[src/rtl/knn_distance_accumulator.sv]
// knn_distance_accumulator: accumulates saturating squared Euclidean distance
// between an input sample and a training sample, one element per cycle.
module knn_distance_accumulator #(
    parameter int M            = 4,
    parameter int N            = 4,
    parameter int W            = 8,
    parameter int MAX_ELEMENTS = 16,
    parameter int TYPE_W       = 4,
    parameter int D_W          = 32
) (
    input  logic                      clk,
    input  logic                      rst,
    input  logic                      read_done,
    input  logic [W*MAX_ELEMENTS-1:0] input_data,
    input  logic [W*MAX_ELEMENTS-1:0] training_data,
    input  logic [TYPE_W-1:0]         training_data_type,
    output logic                      data_request,
    output logic                      done,
    output logic [D_W-1:0]            distance,
    output logic [TYPE_W-1:0]         distance_type,
    output logic                      busy,
    output logic                      overrun
);
    localparam int S     = M * N;
    localparam int CHUNK = (MAX_ELEMENTS < S) ? MAX_ELEMENTS : S;
    localparam int CW    = $clog2(S + 1);
    localparam int EW    = $clog2(CHUNK + 1);
    localparam logic [1:0] IDLE = 2'd0, ACC = 2'd1, EMIT = 2'd2;

    logic [1:0]                state;
    logic [W*MAX_ELEMENTS-1:0] in_r, tr_r;
    logic [TYPE_W-1:0]         ty_r;
    logic [CW-1:0]             consumed, rem;
    logic [EW-1:0]             e, k, kn;
    logic [D_W-1:0]            acc, acc_next;
    logic [W-1:0]              a, b, d;
    logic [2*W-1:0]            sq;
    logic [D_W:0]              sum;

    always_comb begin
        a        = in_r[e*W +: W];
        b        = tr_r[e*W +: W];
        d        = (a > b) ? a - b : b - a;
        sq       = {{W{1'b0}}, d} * {{W{1'b0}}, d};
        sum      = {1'b0, acc} + {{(D_W+1-2*W){1'b0}}, sq};
        acc_next = sum[D_W] ? '1 : sum[D_W-1:0];
        rem      = CW'(S) - consumed;
        kn       = (rem < CW'(CHUNK)) ? EW'(rem) : EW'(CHUNK);
    end

    always_ff @(posedge clk) begin
        if (rst) begin
            state         <= IDLE;
            in_r          <= '0;
            tr_r          <= '0;
            ty_r          <= '0;
            consumed      <= '0;
            e             <= '0;
            k             <= '0;
            acc           <= '0;
            data_request  <= 1'b0;
            done          <= 1'b0;
            distance      <= '0;
            distance_type <= '0;
            busy          <= 1'b0;
            overrun       <= 1'b0;
        end else begin
            data_request <= 1'b0;
            done         <= 1'b0;
            // busy covers the pulse cycle too, so it drops one edge after EMIT
            busy         <= (state != IDLE) | read_done;
            if (read_done && state != IDLE) overrun <= 1'b1;
            if (state == IDLE) begin
                if (read_done) begin
                    in_r  <= input_data;
                    tr_r  <= training_data;
                    k     <= kn;
                    e     <= '0;
                    state <= ACC;
                    if (consumed == '0) begin
                        ty_r <= training_data_type;
                        acc  <= '0;
                    end
                end
            end else if (state == ACC) begin
                acc      <= acc_next;
                e        <= e + 1'b1;
                consumed <= consumed + 1'b1;
                if (e == k - 1'b1) state <= EMIT;
            end else begin
                state <= IDLE;
                if (consumed < CW'(S)) begin
                    data_request <= 1'b1;
                end else begin
                    done          <= 1'b1;
                    distance      <= acc;
                    distance_type <= ty_r;
                    consumed      <= '0;
                end
            end
        end
    end
endmodule

[config.mk]
export PLATFORM = asap7
export DESIGN_NAME = knn_distance_accumulator
export DESIGN_NICKNAME = d
export VERILOG_FILES = /design/src/rtl/knn_distance_accumulator.sv
export SDC_FILE = /design/constraint.sdc
export NUM_CORES = 1
export LEC_CHECK = 0
export ABC_AREA = 1
export BUFFER_PORTS_ARGS = -buffer_cell BUFx2_ASAP7_75t_R
export CAP_MARGIN = 20
export CORE_UTILIZATION = 60
export CORNER = TC
export CTS_BUF_LIST = BUFx4_ASAP7_75t_R
export DETAILED_ROUTE_END_ITERATION = 6
export PLACE_DENSITY = 0.84
export SETUP_SLACK_MARGIN = 10.0
export SLEW_MARGIN = 30
export SYNTH_ARGS = -nofsm -noshare
export SYNTH_HDL_FRONTEND = slang
export SYNTH_SLANG_ARGS = --single-unit
[constraint.sdc]
# times in ps, capacitances in fF
create_clock -name clk -period 1320 [get_ports clk]
set_clock_uncertainty 5 [all_clocks]
set_input_delay 198 -clock clk [delete_from_list [all_inputs] [get_ports clk]]
set_output_delay 198 -clock clk [all_outputs]
set_load 5 [all_outputs]
Word-level counts from Yosys, hierarchy flattened --
Index checks and enable logic that the tools add are counted.
Storage, ports and cells: memory bits (read-only) 0, word-level logic and storage cells 68, bits in writable memories 0, register bits after elaboration 349, input port bits 263, latch bits 0, output and inout port bits 40, memories kept 0
Operators by class: multiplexer cells 18, multipliers 1, shift operators 2, equal/unequal tests 6, div/mod/pow operators 0, bitwise gates (word level) 4, reduce and logical (&&, ||, !) cells 13, order comparisons 3, add/subtract/negate cells 7
Operators by type and width (count):
- $shiftx 128x9->8 | 2
- $mux 32 | 5
- $add 32x16->33 | 1
- $mux 5 | 6
- $mul 8x8->16 | 1
- $sub 8x8->8 | 2
- $add 5x1->5 const B | 2
- $lt 5x5->1 const B | 2
- $reduce_and 3->1 | 3
- $gt 8x8->1 | 1
- $mux 2 | 4
- $mux 8 | 1
- $reduce_and 2->1 | 4
- $eq 5x5->1 | 1
- $logic_not 5->1 | 1
- $sub 5x1->5 const B | 1
- $sub 5x5->5 const A | 1
- $ne 2x2->1 const B | 2
- $reduce_bool 2->1 | 2
- $ne 3x2->1 const B | 1
- $not 1->1 | 3
- $reduce_or 3->1 | 1
- $eq 2x1->1 const B | 1
- $logic_not 2->1 | 1
- 4 further kinds | 5

Longest topological paths before layout --
Gate-level depths: netlist of run 1.
depth after elaboration 8, depth in mapped cells 45

Worst setup path after synthesis of run 1 --
OpenSTA, ideal clock, no wires.
path type reg-to-reg, start point register e[0], end point register acc[27], required time 1294.6 ps, setup slack 102.8 ps, clock period less this slack 1217.2 ps, data arrival time 1191.8 ps, cell stages (with the launch flop) 46, buffers on the path 3, cell sequence DFFHQNx1 > BUFx6f > INVx3 > BUFx12f > NOR2x2 > BUFx12f > AOI22x1 > AOI21x1 > OAI21x1 > AOI21x1 > AND2x2 > INVx1 > FAx1 > INVx1 > NAND3x1 > AOI21x1 > AOI21x1 > NOR2x2 > [10 not listed] > FAx1 > NOR2x1 > INVx1 > AND2x2 > AO221x1 > AND3x1 > AOI211x1 > NOR2x1 > OA21x2 > AND2x2 > AO21x1 > NAND2x1 > OAI21x1 > AOI21x1 > NOR2x1 > XOR2x2 > OAI21x1 > NAND2x2
Between the ends: word-level cells in the longest chain between the ends 8, elaborated cells between the ends (all ways) 11, classes of those cells add/sub (3); mul (1); order compare (1); shift (2); mux (4)
RTL lines:
- start: declaration | RTL line 34 | logic [EW-1:0] e, k, kn;
- start signal: assignment | RTL line 87 | e <= e + 1'b1;
- $shiftx 128x9->8 (on tied branches) | RTL line 42, 41
- $sub 8x8->8 / $gt 8x8->1 (equally long branches) | RTL line 43 | d = (a > b) ? a - b : b - a;
- $mux 8 * | RTL line 43
- $mul 8x8->16 * | RTL line 44 | sq = {{W{1'b0}}, d} * {{W{1'b0}}, d};
- $add 32x16->33 * | RTL line 45 | sum = {1'b0, acc} + {{(D_W+1-2*W){1'b0}}, sq};
- $mux 32 * | RTL line 46 | acc_next = sum[D_W] ? '1 : sum[D_W-1:0];
- $mux 32 * | RTL line 85 | end else if (state == ACC) begin
- $mux 32 * | RTL line 73 | if (state == IDLE) begin
- end signal: assignment | RTL line 86 | acc <= acc_next;
- end: declaration | RTL line 35 | logic [D_W-1:0] acc, acc_next;
Every way passes the cells marked *; elsewhere a longest branch is shown, timed or not. The select of a mux whose other input is x is not followed. A chain may end at the register's enable or synchronous reset.

Worst setup path after layout of run 1 --
Ends and elaborated chain as after synthesis.

==> results.sh, run 1 <==
export IMPL_overflow=0
export IMPL_min_path_type="flop to flop"
export IMPL_fin_crit_ps=1285
export IMPL_num_rows=83
export IMPL_io_pin_count=303
export IMPL_place_area_um2=324
export IMPL_fin_util_pct=67.7
export IMPL_fmax_ghz=0.778
export IMPL_power_internal_uw=916
export IMPL_worstHoldStart="distance[12]"
export IMPL_cts_hold_buf=0
export IMPL_grt_pass1_vias=20973
export IMPL_switching_share_pct=42.6
export IMPL_cts_root_buffer="BUFx4"
export IMPL_synth_compound_gate_area_share_pct=31.5
export IMPL_firstDrtPassIters=4
export IMPL_cap_violations=0
export IMPL_powerDensity_nw_per_um2=4670
export IMPL_h_tree_depth=2
export IMPL_synth_comb_area_leader="compound AO/OA/AOI/OAI gates"
export IMPL_syn_num_nets=2770
export IMPL_slew_headroom_pct=-4.10
export IMPL_finalCritPeriodShare_pct=97.4
export IMPL_min_delay_path_depth=1
export IMPL_status="finished, violations left"
export IMPL_synth_simple_area_share_pct=18.3
export IMPL_grt_max_degree=263
export IMPL_grt_pass1_wl_um=10800
export IMPL_p_leak_nw=296
export IMPL_coreArea_um2=505
export IMPL_slowest_stage="DFFHQNx3"
export IMPL_dieArea_um2=604
export IMPL_numPortBuffers=302
export IMPL_initial_core_util_pct=60.6
export IMPL_ys_seq_area_share_pct=33.3
export IMPL_slew_violations=28
export IMPL_clock_latency_ps=109
export IMPL_fin_area_um2=342
export IMPL_final_common_cell="INVx1"
export IMPL_path_common_cell="OAI21x1"
export IMPL_cp_max_fo=50
export IMPL_critPathRequiredTime_ps=1404
export IMPL_drtIter0Drc=514
export IMPL_ir_drop_mv=3.87
export IMPL_r2r_start="e[0]"
export IMPL_async_flop_share_pct=0
export IMPL_yosysUniqueCellTypes=42
export IMPL_final_net_count=3071
export IMPL_synth_cells=2481
export IMPL_layout_common_cells="INVx1 (451), DFFHQNx1 (346), BUFx2 (302), NOR2x1 (293), AO22x1 (259)"
export IMPL_crit_arrival_ps=1369
export IMPL_hold_violations=0
export IMPL_synth_fa_ha_area_share_pct=1.82
export IMPL_violations="slew limit"
export IMPL_die_h_um=24.6
export IMPL_synth_xor_area_share_pct=4.35
export IMPL_holdWs_ps=48.0
export IMPL_area_delta_synth_final_pct=11.8
export IMPL_switchingPower_uw=681
export IMPL_rsz0062_at_grt="false"
export IMPL_remaining_drc_errors=0
export IMPL_dp_hpwl_um=5320
export IMPL_sequentialPowerShare_pct=22.6
export IMPL_max_slew_worst_pin_slew_ps=333
export IMPL_clkTransAtPathRegs_ps=20
export IMPL_drtAntennaViolNets=0
export IMPL_p_clk_share_pct=14.7
export IMPL_vias=22602
export IMPL_clock_sinks=349
export IMPL_gr_usage_all_layers_pct=13.7
export IMPL_vias_per_cell=7.56
export IMPL_reg2reg_slack_ps=35
export IMPL_endpoint_kind="flop"
export IMPL_cts_made_buffers=59
export IMPL_critPathKind="flop to flop"
export IMPL_reg2reg_depth=44
export IMPL_setup_viol=0
export IMPL_drive_gt1_share_pct=25.5
export IMPL_postSynthAreaPerCell_um2=0.123
export IMPL_post_place_ws_ps=-15.5
export IMPL_drt_total_wl_um=7090
export IMPL_antennaDiodeCount=0
export IMPL_synthesis_area_um2=306
export IMPL_slowest_delay_ps=86
export IMPL_total_power_mw=1.60
export IMPL_min_to="distance[12]"
export IMPL_fp_dieW_um=24.6
export IMPL_yosysWarnings=1
export IMPL_reg2reg_to="acc[27]"
export IMPL_combPwrFrac_pct=62.6
export IMPL_ys_ff_latch=349
export IMPL_ys_flop_type="DFFHQNx1"
export IMPL_tritoncts="done"
export IMPL_fin_ws_ps=34.7
export IMPL_start_kind="flop"
export IMPL_wl_per_cell_um=2.37
export IMPL_clock_path_buffers=3
export IMPL_place_gp_congestion=0.608
## timing repair
| item | 4_1_cts | 5_1_grt |
|---|---|---|
| resized for setup | 6 | 21 |
| cloned | 0 | 2 |
| setup buffers | 8 | 29 |
| pin swaps | 6 | 14 |
| endpoints found under the setup margin | 4 | 11 |
## metrics by stage
step	TNS, ps	instances
2_1_floorplan	0	2481
3_3_place_gp	0	2841
3_5_place_dp	-30.3	2843
4_1_cts	0	2954
5_1_grt	0	2990
6_report	0	2990
## flip-flops by register name (all words and copies together), names as in the netlist, 2 cells and up
signal         cells
distance_type      4
in_r             128
ty_r               4
tr_r             128
distance          32
consumed           5
e                  5
k                  5
acc               32
state              2
## synth_stat cells (4+ instances only)
library cell	number	share of area, %
AO32x1	11	0.42
OAI21x1	228	8.7
AOI22x1	8	0.38
INVx1	452	6.5
NOR2x2	8	0.38
OAI22x1	4	0.19
AND2x2	40	1.1
AOI21x1	159	6.1
OA21x2	65	2.2
AND3x1	34	0.97
NAND3x1	14	0.73
BUFx5	6	0.23
INVx2	7	0.13
OR3x1	34	0.97
AOI211x1	9	0.51
DFFHQNx1	349	33
AO22x1	259	11
NAND2x1	161	4.6
OA211x2	10	0.38
NOR3x1	6	0.31
NOR2x1	294	8.4
XNOR2x2	13	0.68
NAND2x2	8	0.38
XOR2x2	70	3.7
BUFx3	14	0.40
AO21x1	54	1.5
BUFx2	98	2.3
BUFx4f	10	0.38
FAx1	26	1.7
BUFx6f	7	0.33
## power groups by stage
stage          clock [mW]  sequential [mW]  combinational (mW)
3_5_place_dp            0            0.373               0.965
4_1_cts             0.236            0.361               0.976
2_1_floorplan           0            0.370               0.875
5_1_grt             0.247            0.362                1.04
6_report            0.235            0.361                1.00
3_3_place_gp            0            0.372               0.949
## cells by family (layout without fill, tap and decap cells)
logic type / Yosys count / count (layout)
xor gates and xnor gates: 83 / 83
adders and majority gates: 28 / 28
DFF: 349 / 349
AOI/OAI and AO/OA: 808 / 808
buffers and inverters: 602 / 945
and+or+nand+nor: 611 / 611
## final cells by class
class | count | area (um2)
multi-input combinational | 1530 | 172
fill | 2480 | 163
sequential | 349 | 102
timing repair buffer | 381 | 33.0
inverter | 461 | 20.4
clock buffer | 87 | 8.88
tap | 166 | 4.84
clock inverter | 16 | 1.21
## worst max path at each step
stage               slack (ps)  cells past startpoint  startpoint      end
floorplan                  103                     45        e[0]  acc[27]
global placement            10                     43        e[0]  acc[27]
detailed placement         -16                     42        e[1]  acc[27]
CTS                         13                     43        e[0]  acc[27]
global route                 8                     44        e[0]  acc[27]
finish                      35                     44        e[0]  acc[27]
## critical path, delay by kind of cell (launching register included)
| family | cells | cell delay, ps |
|---|---|---|
| fa+ha+maj | 4 | 208 |
| compound gates | 14 | 354 |
| xor+xnor | 2 | 74 |
| simple gates | 17 | 332 |
| buf+inv | 7 | 151 |
| flops | 1 | 86 |
## per-layer routing
| layer | up-vias | GRT usage [%] | wire (um) |
|---|---|---|---|
| M7 | - | 0 | 0 |
| M6 | 0 | 0 | 0 |
| M5 | 0 | 4.02 | 306 |
| M4 | 288 | 4.11 | 799 |
| M3 | 1480 | 28.7 | 3590 |
| M2 | 12167 | 29.6 | 2400 |
| M1 | 8667 | - | - |
(Power assumes the default switching activity.)
==> inputs of run 2 (changes only) <==
- PLACE_DENSITY: 0.84 -> 0.94
==> run 2 against run 1 <==
Compared with the run above:
- the run now ends clean
- first-iteration DRC count down 2.7%
- worst hold slack gained 0.14 ps
- die area is the same
- final cell count is 0.57% higher
- non-clock buffer count increased by 15
- clock power about the same
- core utilization up 0.090 points
- sequential power about the same
- largest cell class unchanged
==> results.sh, run 2 (synthesized netlist as in run 1, its figures left out) <==
export IMPL_setup_viol=0
export IMPL_drt_total_wl_um=7220
export IMPL_finalCritPeriodShare_pct=99.0
export IMPL_clock_latency_ps=111
export IMPL_min_path_type="flop to flop"
export IMPL_critPathRequiredTime_ps=1408
export IMPL_clock_sinks=349
export IMPL_cts_made_buffers=59
export IMPL_reg2reg_to="acc[25]"
export IMPL_r2r_start="e[0]"
export IMPL_path_common_cell="OAI21x1"
export IMPL_fin_crit_ps=1307
export IMPL_fin_ws_ps=12.9
export IMPL_vias=23041
export IMPL_holdWs_ps=48.1
export IMPL_max_slew_worst_pin_slew_ps=277
export IMPL_fp_dieW_um=24.6
export IMPL_cp_max_fo=91
export IMPL_gr_usage_all_layers_pct=13.8
export IMPL_num_rows=83
export IMPL_num_fill_cells=2037
export IMPL_post_place_ws_ps=-32.4
export IMPL_place_gp_congestion=0.616
export IMPL_p_leak_nw=294
export IMPL_hold_violations=0
export IMPL_cap_violations=0
export IMPL_critPathLaunch="e[0]"
export IMPL_remaining_drc_errors=0
export IMPL_numPortBuffers=302
export IMPL_total_power_mw=1.65
export IMPL_firstDrtPassIters=6
export IMPL_wl_per_cell_um=2.40
export IMPL_crit_arrival_ps=1395
export IMPL_clock_path_buffers=3
export IMPL_slew_headroom_pct=13.5
export IMPL_powerDensity_nw_per_um2=4810
export IMPL_fmax_ghz=0.765
export IMPL_area_delta_synth_final_pct=11.9
export IMPL_cts_hold_buf=0
export IMPL_die_h_um=24.6
export IMPL_cp_buffers_inverters=7
export IMPL_dp_hpwl_um=5450
export IMPL_io_pin_count=303
export IMPL_h_tree_depth=2
export IMPL_critPathKind="flop to flop"
export IMPL_final_common_cell="INVx1"
export IMPL_cts_root_buffer="BUFx4"
export IMPL_crit_end="acc[25]"
export IMPL_initial_core_util_pct=60.6
export IMPL_start_kind="flop"
export IMPL_top_regs="in_r (128), tr_r (128)"
export IMPL_slew_violations=0
export IMPL_antennaDiodeCount=0
export IMPL_tritoncts="done"
export IMPL_grt_max_degree=263
export IMPL_path_delay_family="compound AO/OA/AOI/OAI gates"
export IMPL_coreArea_um2=505
export IMPL_reg2reg_slack_ps=13
export IMPL_cp_num_cells=42
export IMPL_ir_drop_mv=4.15
export IMPL_slowest_stage="DFFHQNx3"
export IMPL_drtIter0Drc=500
export IMPL_grt_pass1_vias=21430
export IMPL_clkTransAtPathRegs_ps=18
export IMPL_drtAntennaViolNets=0
export IMPL_overflow=0
export IMPL_final_net_count=3086
export IMPL_dieArea_um2=604
export IMPL_status="finished, final reports clean"
export IMPL_drive_gt1_share_pct=26.2
export IMPL_layout_common_cells="INVx1 (449), DFFHQNx1 (346), BUFx2 (302), NOR2x1 (290), AO22x1 (259)"
export IMPL_vias_per_cell=7.66
export IMPL_reg2reg_depth=42
export IMPL_grt_pass1_wl_um=10900
export IMPL_slowest_delay_ps=83
export IMPL_endpoint_kind="flop"
[run 2: changes by cell type in the layout (fill, tap and decap cells not counted), sizes merged]
cell / change
INV: +3
BUF: +14
[run 2: worst register-to-register path: cells and delay by family (launching register included)]
| kind | cells | stage delay [ps] |
|---|---|---|
| DFF | 1 | 83 |
| adders and majority gates | 3 | 145 |
| AOI/OAI and AO/OA | 15 | 344 |
| buffers and inverters | 7 | 170 |
| and+or+nand+nor | 12 | 334 |
| xor gates and xnor gates | 5 | 211 |
[run 2: power by group]
group	switching [mW]	total [mW]	internal (mW)
clock network	0.119	0.238	0.119
logic	0.557	1.05	0.489
registers	0.0162	0.362	0.346
[run 2: worst min path at each step]
| stage | depth (start not counted) | slack (ps) | to | start |
|---|---|---|---|---|
| after detailed placement | 1 | 48 | distance[12] | distance[12] |
| after CTS | 1 | 48 | distance[12] | distance[12] |
| final | 1 | 48 | distance[12] | distance[12] |
| after floorplan | 1 | 46 | distance[31] | distance[31] |
| after global placement | 1 | 48 | distance_type[1] | distance_type[1] |
| after global routing | 1 | 50 | distance[4] | distance[4] |
[run 2: metal layers]
layer  part of all wire (%)  global-route usage (%)  routed length (um)
M4                       13                    3.89                 940
M3                       51                    29.3                3710
M2                       31                    29.6                2240
M6                        0                       0                   0
M5                      4.5                    4.14                 324
M7                        0                       0                   0
[run 2: area by class of cell]
| type | count | area (um2) | share of cell area [%] |
|---|---|---|---|
| Sequential cell | 349 | 102 | 29.8 |
| Clock buffer | 86 | 8.78 | 2.56 |
| Tap cell | 166 | 4.84 | 1.41 |
| Inverter | 461 | 20.4 | 5.96 |
| Timing Repair Buffer | 396 | 32.9 | 9.61 |
| Clock inverter | 19 | 1.50 | 0.439 |
| Multi-Input combinational cell | 1530 | 172 | 50.2 |
[run 2: what timing repair did]
| action | 4_1_cts | 5_1_grt |
|---|---|---|
| resized for setup | 6 | 13 |
| endpoints found under the setup margin | 7 | 19 |
| pin swaps | 5 | 46 |
| setup buffers | 5 | 51 |
[run 2: stage by stage]
stage	util (%)	TNS, ps	area, um2	cells
5_1_grt	67.8	-10.1	342	3007
2_1_floorplan	-	0	306	2481
4_1_cts	66.7	0	336	2955
3_3_place_gp	64.2	-3.72	324	2838
6_report	67.8	0	342	3007
3_5_place_dp	64.5	-81.9	326	2845
==> inputs of run 3 (changes only) <==
- CORE_UTILIZATION: 60 -> 55
- PLACE_DENSITY: 0.94 -> 0.91
- clock period: 1320 -> 1109 ps (I/O delays scaled with it)
==> run 3 against run 2 <==
Compared with the run above:
- the flow now finishes with violations (setup timing)
- global-route usage fell by 0.24 points
- sequential share of layout area fell by 1.4 points
- worst setup slack got worse by 71 ps
- die area rose by 8.3%
- first-iteration DRC count rose by 3.4%
- maximum frequency rose by 12%
- clock power rose by 18%
- worst hold slack got worse by 0.67 ps
- final cell count rose by 5.4%
- via count rose by 1.9%
- power rose by 33%
- flip-flop and latch count did not move
- critical endpoint is now acc[20]
- largest power group unchanged
==> results.sh, run 3 (synthesized netlist as in run 1, its figures left out) <==
export IMPL_post_place_ws_ps=-52.6
export IMPL_numPortBuffers=302
export IMPL_vias_per_cell=7.41
export IMPL_grt_max_degree=203
export IMPL_multi_input_area_um2=172
export IMPL_dp_hpwl_um=5770
export IMPL_firstDrtPassIters=6
export IMPL_drive_gt1_share_pct=29.9
export IMPL_min_path_type="flop to flop"
export IMPL_seq_area_um2=102
export IMPL_area_delta_synth_final_pct=17.3
export IMPL_grt_pass1_wl_um=11400
export IMPL_coreArea_um2=553
export IMPL_fp_dieW_um=25.6
export IMPL_switchingPower_uw=894
export IMPL_endpoint_kind="flop"
export IMPL_final_common_cell="INVx1"
export IMPL_slowest_stage="DFFHQNx3"
export IMPL_critPathKind="flop to flop"
export IMPL_slew_headroom_pct=19.0
export IMPL_tritoncts="done"
export IMPL_final_net_count=3239
export IMPL_overflow=0
export IMPL_wl_per_cell_um=2.38
export IMPL_layout_common_cells="INVx1 (448), DFFHQNx1 (346), BUFx2 (302), NOR2x1 (291), AO22x1 (259)"
export IMPL_die_h_um=25.6
export IMPL_finalCritPeriodShare_pct=105
export IMPL_total_power_mw=2.19
export IMPL_gr_usage_all_layers_pct=13.5
export IMPL_rsz0062_at_grt="true"
export IMPL_hold_violations=0
export IMPL_cp_max_fo=27
export IMPL_powerDensity_nw_per_um2=6100
export IMPL_slowest_delay_ps=87
export IMPL_drtIter0Drc=517
export IMPL_top_regs="in_r (128), tr_r (128)"
export IMPL_cts_hold_buf=0
export IMPL_clock_latency_ps=109
export IMPL_min_delay_path_depth=1
export IMPL_sequentialPowerShare_pct=19.7
export IMPL_max_slew_worst_pin_slew_ps=259
export IMPL_power_internal_mw=1.30
export IMPL_drtAntennaViolNets=0
export IMPL_start_kind="flop"
export IMPL_combPwrFrac_pct=67.6
export IMPL_cap_violations=0
export IMPL_path_common_cell="OAI21x1"
export IMPL_drt_total_wl_um=7540
export IMPL_vias=23479
export IMPL_io_pin_count=303
export IMPL_place_gp_congestion=0.626
export IMPL_num_fill_cells=2323
export IMPL_switching_share_pct=40.8
export IMPL_setup_viol=11
export IMPL_fin_crit_ps=1167
export IMPL_cts_made_buffers=59
export IMPL_fin_ws_ps=-57.7
export IMPL_grt_pass1_vias=22461
export IMPL_h_tree_depth=2
export IMPL_crit_arrival_ps=1252
export IMPL_reg2reg_depth=44
export IMPL_antennaDiodeCount=0
export IMPL_status="finished, violations left"
export IMPL_cts_root_buffer="BUFx4"
export IMPL_violations="setup timing"
export IMPL_p_clk_share_pct=12.8
export IMPL_fmax_ghz=0.857
export IMPL_dieArea_um2=654
export IMPL_ir_drop_mv=6.41
export IMPL_clkTransAtPathRegs_ps=19
export IMPL_clock_sinks=349
export IMPL_remaining_drc_errors=0
export IMPL_num_rows=87
export IMPL_slew_violations=0
export IMPL_clock_path_buffers=3
export IMPL_critPathRequiredTime_ps=1194
export IMPL_initial_core_util_pct=55.3
export IMPL_p_leak_nw=326
[run 3: cell count changes in the layout (fill, tap and decap cells not counted), moves of 2 or more]
cell / previous run / this run
BUFx3: 77 / 191
BUFx6f: 6 / 30
BUFx12f: 3 / 10
INVx2: 25 / 31
BUFx4f: 0 / 5
BUFx10: 2 / 6
AND2x2: 40 / 37
AND2x4: 1 / 4
BUFx16f: 3 / 0
BUFx4: 86 / 83
NAND2x1: 155 / 158
NAND2x2: 14 / 11
BUFx24: 2 / 4
[run 3: cell type report]
type                            count  area share (%)
Tap cell                          174            1.41
Timing Repair Buffer              549            13.8
Sequential cell                   349            28.4
Inverter                          461            5.70
Clock inverter                     25           0.504
Multi-Input combinational cell   1530            47.9
Clock buffer                       82            2.33
[run 3: path summary, 6_finish.rpt]
check	start	end	slack, ps
setup / recovery	e[0]	acc[20]	-58
hold / removal	distance_type[1]	distance_type[1]	47
setup reg to reg	e[0]	acc[20]	-58
hold reg to reg	distance_type[1]	distance_type[1]	47
[run 3: power groups by stage]
stage / combinational, mW / sequential (mW) / clock, mW
CTS: 1.40 / 0.430 / 0.279
global route: 1.52 / 0.431 / 0.293
global placement: 1.32 / 0.443 / 0
finish: 1.48 / 0.430 / 0.280
detailed placement: 1.35 / 0.444 / 0
floorplan: 1.04 / 0.440 / 0
[run 3: what timing repair did]
action / in CTS / in global routing
gates resized for setup: 19 / 26
gates cloned: 0 / 5
setup buffers: 20 / 20
pin swaps: 23 / 42
setup endpoints to repair: 11 / 31
[run 3: layer usage]
metal	GRT usage, %	up-vias	share of wire, %	wire, um
M5	2.90	0	3.3	251
M3	29.9	1772	52	3950
M2	28.5	12444	31	2360
M4	4.05	258	13	981
M7	0	-	0	0
M1	-	9005	-	-
M6	0	0	0	0
[run 3: through the flow]
step	std cells	instance area, um2	utilization (%)	hold slack [ps]	setup TNS [ps]
global route	3170	359	64.9	49.9	-1004
global placement	3012	340	61.5	47.8	-133
floorplan	2481	306	-	46.4	-827
CTS	3143	354	64.1	48.0	-267
detailed placement	3016	341	61.7	48.0	-337
finish	3170	359	64.9	47.4	-503
[run 3: worst max-delay path, delay by kind of cell, from the launching register on]
family | cells | cell delay, ps
xor+xnor | 1 | 30
buf+inv | 8 | 206
flops | 1 | 87
simple gates | 15 | 276
fa+ha+maj | 4 | 218
compound gates | 16 | 308
